==> config.mk <==
export PLATFORM = asap7
export DESIGN_NAME = contador_regresivo
export DESIGN_NICKNAME = d
export VERILOG_FILES = /design/src/rtl/contador_pkg.sv /design/src/rtl/contador_regresivo.sv
export SDC_FILE = /design/constraint.sdc
export NUM_CORES = 1
export LEC_CHECK = 0
export BUFFER_PORTS_ARGS = -buffer_cell BUFx3_ASAP7_75t_R
export CORE_MARGIN = 1.2
export CORE_UTILIZATION = 51
export CORNER = TC
export CTS_BUF_LIST = BUFx8_ASAP7_75t_R
export CTS_CLUSTER_DIAMETER = 40
export CTS_CLUSTER_SIZE = 10
export DETAILED_ROUTE_END_ITERATION = 6
export PLACE_DENSITY = 0.85
export SYNTH_ARGS = -nofsm -noshare
export SYNTH_HDL_FRONTEND = slang
export SYNTH_SLANG_ARGS = --single-unit
==> constraint.sdc <==
# times in ps, capacitances in fF
create_clock -name clk -period 230 [get_ports clk]
set_input_delay 34.5 -clock clk [delete_from_list [all_inputs] [get_ports clk]]
set_output_delay 34.5 -clock clk [all_outputs]
set_load 1 [all_outputs]
==> src/rtl/contador_pkg.sv <==
// -----------------------------------------------------------------------------
// contador_pkg
// Shared definitions for the contador family of counters.
//   - ST_* : 2-bit state encoding used by the loadable down-counter.
//   - NBITS_DEF : default count width.
//   - state_t : typed view of the same encoding for FSM code.
// No ports (package).
// -----------------------------------------------------------------------------
package contador_pkg;

    localparam logic [1:0] ST_IDLE = 2'd0;
    localparam logic [1:0] ST_RUN  = 2'd1;
    localparam logic [1:0] ST_HOLD = 2'd2;
    localparam logic [1:0] ST_DONE = 2'd3;

    localparam int NBITS_DEF = 4;

    typedef enum logic [1:0] {
        S_IDLE = ST_IDLE,
        S_RUN  = ST_RUN,
        S_HOLD = ST_HOLD,
        S_DONE = ST_DONE
    } state_t;

    // Countdown is "in progress" while running or paused.
    function automatic logic is_active(input state_t st);
        return (st == S_RUN) || (st == S_HOLD);
    endfunction

endpackage

==> src/rtl/contador_regresivo.sv <==
// -----------------------------------------------------------------------------
// contador_regresivo
// Loadable down-counter / timer with pause and optional auto-reload.
// Ports:
//   clk         in   system clock, rising edge
//   reset       in   asynchronous active-low reset
//   load        in   capture load_val into count and reload register, go idle
//   load_val    in   [nbits] value captured on load
//   start       in   begin countdown (IDLE) or restart from DONE
//   pause       in   level, freezes the countdown while high
//   auto_reload in   level, on reaching zero reload and keep running
//   count       out  [nbits] current count (registered)
//   busy        out  high while running or paused
//   done        out  registered one-cycle pulse on the edge count reaches 0
//   zero        out  combinational count == 0
// -----------------------------------------------------------------------------
module contador_regresivo
    import contador_pkg::*;
#(
    parameter int nbits = NBITS_DEF
) (
    input  logic             clk,
    input  logic             reset,
    input  logic             load,
    input  logic [nbits-1:0] load_val,
    input  logic             start,
    input  logic             pause,
    input  logic             auto_reload,
    output logic [nbits-1:0] count,
    output logic             busy,
    output logic             done,
    output logic             zero
);

    localparam logic [nbits-1:0] ONE = nbits'(1);

    state_t           r_state;
    logic [nbits-1:0] r_count;
    logic [nbits-1:0] r_reload;
    logic             r_done;

    state_t           w_state;
    logic [nbits-1:0] w_count;
    logic [nbits-1:0] w_reload;
    logic             w_done;

    // Next-state, next-count and done-pulse decision; priority load > start > pause > decrement.
    always_comb begin
        w_state  = r_state;
        w_count  = r_count;
        w_reload = r_reload;
        w_done   = 1'b0;
        if (load) begin
            w_count  = load_val;
            w_reload = load_val;
            w_state  = S_IDLE;
        end else begin
            case (r_state)
                S_IDLE: begin
                    // Starting from zero would pulse nothing useful, so it is refused.
                    if (start && (r_count != '0)) begin
                        w_state = S_RUN;
                    end else begin
                        w_state = S_IDLE;
                    end
                end
                S_RUN: begin
                    if (pause) begin
                        w_state = S_HOLD;
                    end else if (r_count > ONE) begin
                        w_count = r_count - ONE;
                    end else if (r_count == ONE) begin
                        w_done = 1'b1;
                        if (auto_reload) begin
                            w_count = r_reload;
                        end else begin
                            w_count = '0;
                            w_state = S_DONE;
                        end
                    end else begin
                        // Zero while running cannot be reached; park safely with no pulse.
                        w_state = S_DONE;
                    end
                end
                S_HOLD: begin
                    // Leaving HOLD costs one edge without decrementing.
                    if (!pause) begin
                        w_state = S_RUN;
                    end else begin
                        w_state = S_HOLD;
                    end
                end
                S_DONE: begin
                    if (start && (r_reload != '0)) begin
                        w_count = r_reload;
                        w_state = S_RUN;
                    end else begin
                        w_count = '0;
                    end
                end
                default: begin
                    w_state = S_IDLE;
                    w_count = '0;
                end
            endcase
        end
    end

    // State, count, reload value and done pulse registers.
    always_ff @(posedge clk or negedge reset) begin
        if (!reset) begin
            r_state  <= S_IDLE;
            r_count  <= '0;
            r_reload <= '0;
            r_done   <= 1'b0;
        end else begin
            r_state  <= w_state;
            r_count  <= w_count;
            r_reload <= w_reload;
            r_done   <= w_done;
        end
    end

    assign count = r_count;
    assign busy  = is_active(r_state);
    assign done  = r_done;
    assign zero  = (r_count == '0);

endmodule
==> out/metrics.yaml, run 1 <==
status: "finished clean"
vias_per_cell: 6.23
wl_m2_um: 63
dr.pass1.iters: 2
path_clk_slew_ps: 12
die_area_um2: 49.2
setup_slack_ps: 6.46
fin_skew_ps: 0.887
synth_top_area_frac: 0.384
synth_warnings: 1
period_minus_slack_ps: 224
gr-usage-all-layers: 0.0616
register_area_um2: 4.17
cp-end-kind: "primary output"
cpMostUsedCell: "BUFx3"
clock_path_buffers: 2
path_class: "reg -> out"
dr_wl_m3_um: 117
finalSetupViolations: 0
grt_max_degree: 14
syn_avg_cell_area_um2: 0.132
tns_ps: 0
cp.required_ps: 196
dpl.hpwl_um: 175
crit_chain: "BUFx3 > XOR2x2 > BUFx3"
leakagePower_nw: 10.1
cts_tree: "done"
fp-row-count: 16
grt_pass1_wl_um: 372
postSynthCellCount: 82
grt_overflow: 0
core_um2: 19.6
grt_pass1_vias: 880
holdCritPathClass: "in -> async"
rsz0062_at_grt: "false"
finalHoldViolCount: 0
root_buffer: "BUFx8"
wirelength_um: 227
die_w_um: 7.02
port_buffers: 16
ios: 17
cp_num_buf_inv: 2
finalMaxSlewViolations: 0
synth_area_leaders: "DFFASRHQNx1, AO21x1, INVx1"
crit_path_max_fanout: 5
wl_m4_um: 29
wl_per_cell_um: 1.53
drive_gt1_frac: 0.388
drtIter0Drc: 18
area_delta_synth_final_pct: 32.9
drv_cap: 0
numClockSinks: 11
gp_congestion: 0.463
seq_area_frac_synth: 0.384
timing.fmax_ghz: 4.47
worstPathArrival_ps: 189
cts_resized: 0
htreeDepth: 1
place_ws_ps: 7.89
n_antenna_cell: 0
ys_types: 27
cpPeakStageDelay_ps: 62
power_density_nw_per_um2: 15100
post-route-period-util: 0.972
start_util: 0.554
drcViolationCount: 0
ir_worst_vdd_mv: 5.55
yosysTopAreaCell: "DFFASRHQNx1"
antenna_left: 0
worstMarginPinSlew_ps: 53.0
report.power.total_mw: 0.218
via_count: 922
synth.cell_area_um2: 10.9
whs_ps: 3.37
ys_seq_elements: 11
cts_buffers: 3
slew_headroom: 0.834
fillers: 95
layout.nets: 127
clk_latency_ps: 43
path_delay_family: "flip-flops"
startpoint_type: "register"
slowest_stage: "DFFASRHQNx1"
die_height_um: 7.02
multi_input_area_um2: 5.67
## where the power goes
part | total (mW) | switching [mW] | internal, mW | leakage, nW
clock network | 0.0664 | 0.0216 | 0.0449 | 0.742
logic | 0.0895 | 0.0412 | 0.0483 | 7.56
registers | 0.0619 | 0.00771 | 0.0542 | 1.84
## cell usage in the layout, fill, tap and decap left out, types with 4 or more instances in the layout
master,n
DFFASRHQNx1,11
OA211x2,4
AO21x1,7
TIEHIx1,11
NOR2x1,6
INVx1,15
BUFx3,22
NAND2x1,4
AO32x1,4
## Yosys cell counts (all sizes together)
cell       count
INV           14
DFFASRHQN     11
AO21           7
NOR2           6
AND3           4
AO32           4
NAND2          4
OA211          4
AND2           3
AND4           3
AO221          3
BUF            3
OA21           3
OR2            3
OA22           2
AND5           1
AOI211         1
AOI21          1
OA33           1
OAI21          1
OR3            1
TIEHI          1
XOR2           1
## layout make-up
| cell class | instances | area share |
|---|---|---|
| timing repair buffer | 23 | 0.138 |
| tap | 32 | 0.0646 |
| clock inverter | 1 | 0.00303 |
| clock buffer | 3 | 0.0364 |
| inverter | 14 | 0.0424 |
| sequential | 11 | 0.289 |
| multi-input combinational | 53 | 0.393 |
| tie | 11 | 0.0333 |
## metrics by stage
stage / utilization / cells / instance area, um^2
2_1_floorplan: - / 92 / 11.3
3_3_place_gp: 0.699 / 142 / 13.7
3_5_place_dp: 0.699 / 142 / 13.7
4_1_cts: 0.737 / 148 / 14.4
5_1_grt: 0.737 / 148 / 14.4
6_report: 0.737 / 148 / 14.4
## state kept, by name (all words and copies together) (netlist names)
register  count
done          1
r_state       2
r_reload      4
count         4
## worst reg2reg max path: cells and delay by family (launching register included)
family | cells | stage delay [ps]
and+or+nand+nor | 1 | 41
AOI/OAI and AO/OA | 3 | 105
DFF | 1 | 73
## path summary, 6_finish.rpt
kind,depth (start not counted),startpoint,slack (ps),endpoint
worst max-delay path,3,r_state[1],6,busy
worst max register to register,4,count[2],7,count[2]
max in group asynchronous,2,reset,215,r_reload[1]
min in group clk,2,pause,11,r_state[0]
worst min-delay path,2,reset,3,done
worst min register to register,2,r_reload[2],80,r_reload[2]
## layer usage
layer / global-route usage / up-vias / part of all wire
M7: 0 / - / 0
M6: 0 / 0 / 0
M5: 0.0431 / 0 / 0.070
M4: 0.0303 / 23 / 0.13
M3: 0.129 / 85 / 0.52
M2: 0.102 / 465 / 0.28
M1: - / 349 / -
## cell families (layout without fill, tap and decap cells)
family          count (synthesis)  count (layout)  synth area share
compound gates                 27              27             0.289
simple gates                   25              25             0.219
flops                          11              11             0.384
buf+inv                        17              41            0.0899
other cells                     1              11           0.00403
xor+xnor                        1               1            0.0148
## what timing repair did
item                       4_1_cts  5_1_grt
setup endpoints to repair        1        0
hold buffers                     1        0
hold endpoints to repair        11        0
setup buffers                    1        0
No activity file was read; power rests on OpenSTA's default activity.
==> run 2: changes to the inputs <==
Clock period 230 ps to 190 ps, I/O delays scaled along.
==> out/metrics.yaml, run 2 (synthesis results as in run 1) <==
cts_buffers: 3  # unchanged
dr.pass1.iters: 4  # was 2
violations: "negative setup slack"
drtIter0Drc: 55  # was 18
grt_pass1_wl_um: 418  # was 372 um
placed_cells: 149  # was 142
die_height_um: 7.02  # unchanged
mostFrequentLayoutCells: "BUFx3, DFFASRHQNx1, TIEHIx1"  # was BUFx3, INVx1, DFFASRHQNx1, TIEHIx1, AO21x1
power_density_nw_per_um2: 18800  # was 15100 nW/um^2
wl_m2_um: 75  # was 63 um
grt_pass1_vias: 961  # was 880
finalHoldViolCount: 0  # unchanged
port_buffers: 16  # unchanged
wl_per_cell_um: 1.51  # was 1.53 um
cp.required_ps: 228  # was 196 ps
crit_path_max_fanout: 4  # was 5
clock_path_buffers: 2  # unchanged
drcViolationCount: 0  # unchanged
start_util: 0.554  # unchanged
highest_layer: "M5"  # unchanged
rsz0062_at_grt: "true"  # was false
startpoint_type: "register"  # unchanged
grt_overflow: 0  # unchanged
status: "complete, but fails checks"  # was finished clean
worstMarginPinSlew_ps: 50.4  # was 53.0 ps
antenna_left: 0  # unchanged
gr-usage-all-layers: 0.0668  # was 0.0616
die_w_um: 7.02  # unchanged
gp_congestion: 0.465  # was 0.463
finalSetupViolations: 11  # was 0
cts_tree: "done"  # unchanged
drive_gt1_frac: 0.492  # was 0.388
fp-row-count: 16  # unchanged
dr_wl_m3_um: 125  # was 117 um
wl_m4_um: 31  # was 29 um
setup_slack_ps: -33.7  # was 6.46 ps
core_um2: 19.6  # unchanged
n_antenna_cell: 0  # unchanged
path_class: "reg -> reg"  # was reg -> out
timing.fmax_ghz: 4.47
path_clk_slew_ps: 12  # about the same
finalMaxSlewViolations: 0  # unchanged
htreeDepth: 1  # unchanged
register_area_um2: 4.17  # unchanged
ir_worst_vdd_mv: 8.03  # was 5.55 mV
slew_headroom: 0.842  # was 0.834
utilization: 0.822  # was 0.737
final_cell_count_no_fill: 162  # was 148
fillers: 80  # was 95
grt_max_degree: 12  # was 14
final_common_cell: "BUFx3"  # unchanged
post-route-period-util: 1.18
whs_ps: 2.12  # was 3.37 ps
via_count: 976  # was 922
dpl.hpwl_um: 187  # was 175 um
place_ws_ps: -27.0  # was 7.89 ps
layout.nets: 141  # was 127
die_area_um2: 49.2  # unchanged
ios: 17  # unchanged
vias_per_cell: 6.02  # was 6.23
worstPathArrival_ps: 261  # was 189 ps
cp-end-kind: "register"  # was primary output
holdCritPathClass: "in -> reg"  # was in -> async
wirelength_um: 245  # was 227 um
multi_input_area_um2: 5.77  # was 5.67 um^2
leakagePower_nw: 12.7  # was 10.1 nW
fin_skew_ps: 1.09  # was 0.887 ps
period_minus_slack_ps: 224
drv_cap: 0  # unchanged
area_delta_synth_final_pct: 48.3  # was 32.9%
root_buffer: "BUFx8"  # unchanged
numClockSinks: 11  # unchanged
clk_latency_ps: 43  # about the same
## run 2: cell types whose count changed in the layout (fill, tap and decap cells not counted), moves of 5 or more
cell    delta
INVx2      +5
INVx1      -5
BUFx3      +8
BUFx6f     +5
## run 2: through the flow
stage | total power [mW] | cell area, um^2 | TNS (ps)
after global routing | 0.312 | 16.1 | -271
after floorplan | 0.154 | 11.3 | -133
after CTS | 0.296 | 15.9 | -183
after global placement | 0.192 | 14.4 | -99.1
after detailed placement | 0.194 | 14.4 | -115
final | 0.302 | 16.1 | -218
## run 2: power by group
group          switching (mW)  internal (mW)
Sequential             0.0103         0.0656
Clock                  0.0277         0.0547
Combinational          0.0578         0.0861
Total                  0.0958          0.206
## run 2: what timing repair did
action	4_1_cts	5_1_grt
pin swaps	7	3
gates resized for setup	7	2
hold buffers	2	0
setup buffers	6	1
endpoints found under the setup margin	11	12
endpoints found under the hold margin	11	0
cloned	0	0
## run 2: routing by layer
| metal | vias to the layer above | GRT usage |
|---|---|---|
| M4 | 18 | 0.0294 |
| M1 | 377 | - |
| M7 | - | 0 |
| M5 | 0 | 0.0380 |
| M2 | 496 | 0.122 |
| M6 | 0 | 0 |
| M3 | 85 | 0.138 |
## run 2: layout make-up
class | instances | share of cell area
inverters | 14 | 0.0416
repair buffers | 37 | 0.217
tie cells | 11 | 0.0299
clock buffers | 3 | 0.0326
well taps | 32 | 0.0579
flip-flops and latches | 11 | 0.259
multi-input cells | 53 | 0.358
clock inverters | 1 | 0.00362
## run 2: worst max-delay path: stages, from the launching register on
cell and delay [ps]:
DFFASRHQNx1 67, BUFx3 27, OR2x2 24, OA211x2 40, AO221x1 34, OA22x2 26
## run 2: worst paths after layout
check	slack (ps)	depth (start not counted)	endpoint	startpoint
worst min-delay path	2	2	r_state[0]	load
worst max-delay path	-34	5	count[0]	r_state[0]
worst min register to register	78	2	r_reload[2]	r_reload[2]
max in group asynchronous	160	3	r_reload[0]	reset
worst max register to register	-34	5	count[0]	r_state[0]
min in group asynchronous	18	3	count[3]	reset
==> run 3: changes to the inputs <==
Settings changed: CORE_UTILIZATION 51 to 50, PLACE_DENSITY 0.85 to 0.83.
==> out/metrics.yaml, run 3 (synthesis results as in run 1) <==
fin_area_um2: 16.2  # was 16.1 um^2
gr-usage-all-layers: 0.0656  # was 0.0668
whs_path_depth: 2  # unchanged
placed_cells: 150  # was 149
drcViolationCount: 0  # unchanged
drtIter0Drc: 25  # was 55
cpPeakStageDelay_ps: 71  # was 67 ps
die_w_um: 7.06  # was 7.02 um
fillers: 81  # was 80
mostFrequentLayoutCells: "BUFx3, INVx1, DFFASRHQNx1, TIEHIx1, AO21x1"  # was BUFx3, DFFASRHQNx1, TIEHIx1
dr.pass1.iters: 2  # was 4
cts_buffers: 3  # unchanged
drv_cap: 0  # unchanged
finalHoldViolCount: 0  # unchanged
hold_start: "load"  # unchanged
core_um2: 19.8  # was 19.6 um^2
grt_pass1_vias: 947  # was 961
worstMarginPinSlew_ps: 50.1  # was 50.4 ps
violations: "negative setup slack"  # unchanged
slowest_stage: "DFFASRHQNx1"  # unchanged
clk_latency_ps: 42  # was 43 ps
die_area_um2: 49.8  # was 49.2 um^2
place_ws_ps: -26.0  # was -27.0 ps
grt_overflow: 0  # unchanged
slew_headroom: 0.843  # was 0.842
start_util: 0.548  # was 0.554
cp-end-kind: "primary output"  # was register
path_clk_slew_ps: 12  # about the same
rsz0062_at_grt: "true"  # unchanged
power_density_nw_per_um2: 18600  # was 18800 nW/um^2
finalMaxSlewViolations: 0  # unchanged
dr_wl_m3_um: 134  # was 125 um
cp_num_buf_inv: 2  # was 1
layout.nets: 141  # unchanged
cts_tree: "done"  # unchanged
finalSetupViolations: 11  # unchanged
port_buffers: 16  # unchanged
grt_pass1_wl_um: 419  # was 418 um
final_common_cell: "BUFx3"  # unchanged
fin_skew_ps: 1.13  # was 1.09 ps
crit_chain: "BUFx3 > XOR2x2 > BUFx3"  # was BUFx3 > OR2x2 > OA211x2 > AO221x1 > OA22x2
final_cell_count_no_fill: 162  # unchanged
wl_m2_um: 85  # was 75 um
setup.worst_path.start: "r_state[0]"  # unchanged
htreeDepth: 1  # unchanged
clock_path_buffers: 2  # unchanged
ios: 17  # unchanged
n_antenna_cell: 0  # unchanged
area_delta_synth_final_pct: 49.0  # was 48.3%
grt_max_degree: 12  # unchanged
period_minus_slack_ps: 226  # was 224 ps
root_buffer: "BUFx8"  # unchanged
tns_ps: -215  # was -218 ps
cpMostUsedCell: "BUFx3"
gp_congestion: 0.505  # was 0.465
path_class: "reg -> out"  # was reg -> reg
crit_path_max_fanout: 4  # unchanged
startpoint_type: "register"  # unchanged
holdCritPathClass: "in -> reg"  # unchanged
wirelength_um: 253  # was 245 um
vias_per_cell: 6.06  # was 6.02
dpl-instance-area_um2: 14.5  # was 14.4 um^2
antenna_left: 0  # unchanged
worstReg2RegStart: "r_state[0]"  # unchanged
status: "complete, but fails checks"  # unchanged
timing.fmax_ghz: 4.42  # was 4.47 GHz
wl_m4_um: 22  # was 31 um
numClockSinks: 11  # unchanged
die_height_um: 7.06  # was 7.02 um
ir_worst_vdd_mv: 7.06  # was 8.03 mV
via_count: 981  # was 976
leakagePower_nw: 12.8  # was 12.7 nW
drive_gt1_frac: 0.492  # unchanged
rr_worst_depth: 4  # was 5
cp.required_ps: 162  # was 228 ps
dpl.hpwl_um: 183  # was 187 um
path_delay_family: "flip-flops"  # was compound AO/OA/AOI/OAI gates
worstPathArrival_ps: 198  # was 261 ps
path_depth: 3  # was 5
post-route-period-util: 1.19  # was 1.18
fp-row-count: 16  # unchanged
wl_per_cell_um: 1.56  # was 1.51 um
setup_slack_ps: -36.4  # was -33.7 ps
-- run 3: where the power goes --
group / leakage (nW) / total, mW / internal [mW] / switching [mW]
sequential: 1.84 / 0.0762 / 0.0656 / 0.0106
clock: 0.742 / 0.0790 / 0.0543 / 0.0247
combinational: 10.2 / 0.146 / 0.0868 / 0.0590
-- run 3: timing repair --
action / 4_1_cts / 5_1_grt
endpoints found under the setup margin: 11 / 12
hold buffers: 2 / 0
resized for setup: 9 / 2
setup buffers: 5 / 1
endpoints found under the hold margin: 11 / 0
pin swaps: 7 / 8
-- run 3: worst paths after layout --
check / slack (ps) / endpoint
max in group asynchronous: 160 / done
min in group asynchronous: 18 / r_state[1]
min: 3 / r_state[0]
min reg2reg: 78 / r_reload[2]
max: -36 / busy
max reg2reg: -29 / count[1]
-- run 3: through the flow --
step	utilization	total power, mW	hold slack (ps)
floorplan	-	0.154	7.34
global placement	0.729	0.194	27.4
detailed placement	0.729	0.195	27.5
CTS	0.806	0.295	2.48
global route	0.816	0.310	3.67
finish	0.816	0.301	3.31
-- run 3: layer usage --
layer,global-route usage,part of all wire
M2,0.123,0.34
M3,0.146,0.53
M4,0.0233,0.087
M5,0.0256,0.043
M6,0,0
M7,0,0
-- run 3: final cells by class --
cell class,count,area [um^2],share of cell area
well taps,32,0.933,0.0577
flip-flops and latches,11,4.17,0.258
clock inverters,1,0.0437,0.00270
inverters,14,0.671,0.0414
clock buffers,3,0.525,0.0324
multi-input cells,53,5.83,0.360
repair buffers,37,3.53,0.218
tie cells,11,0.481,0.0297
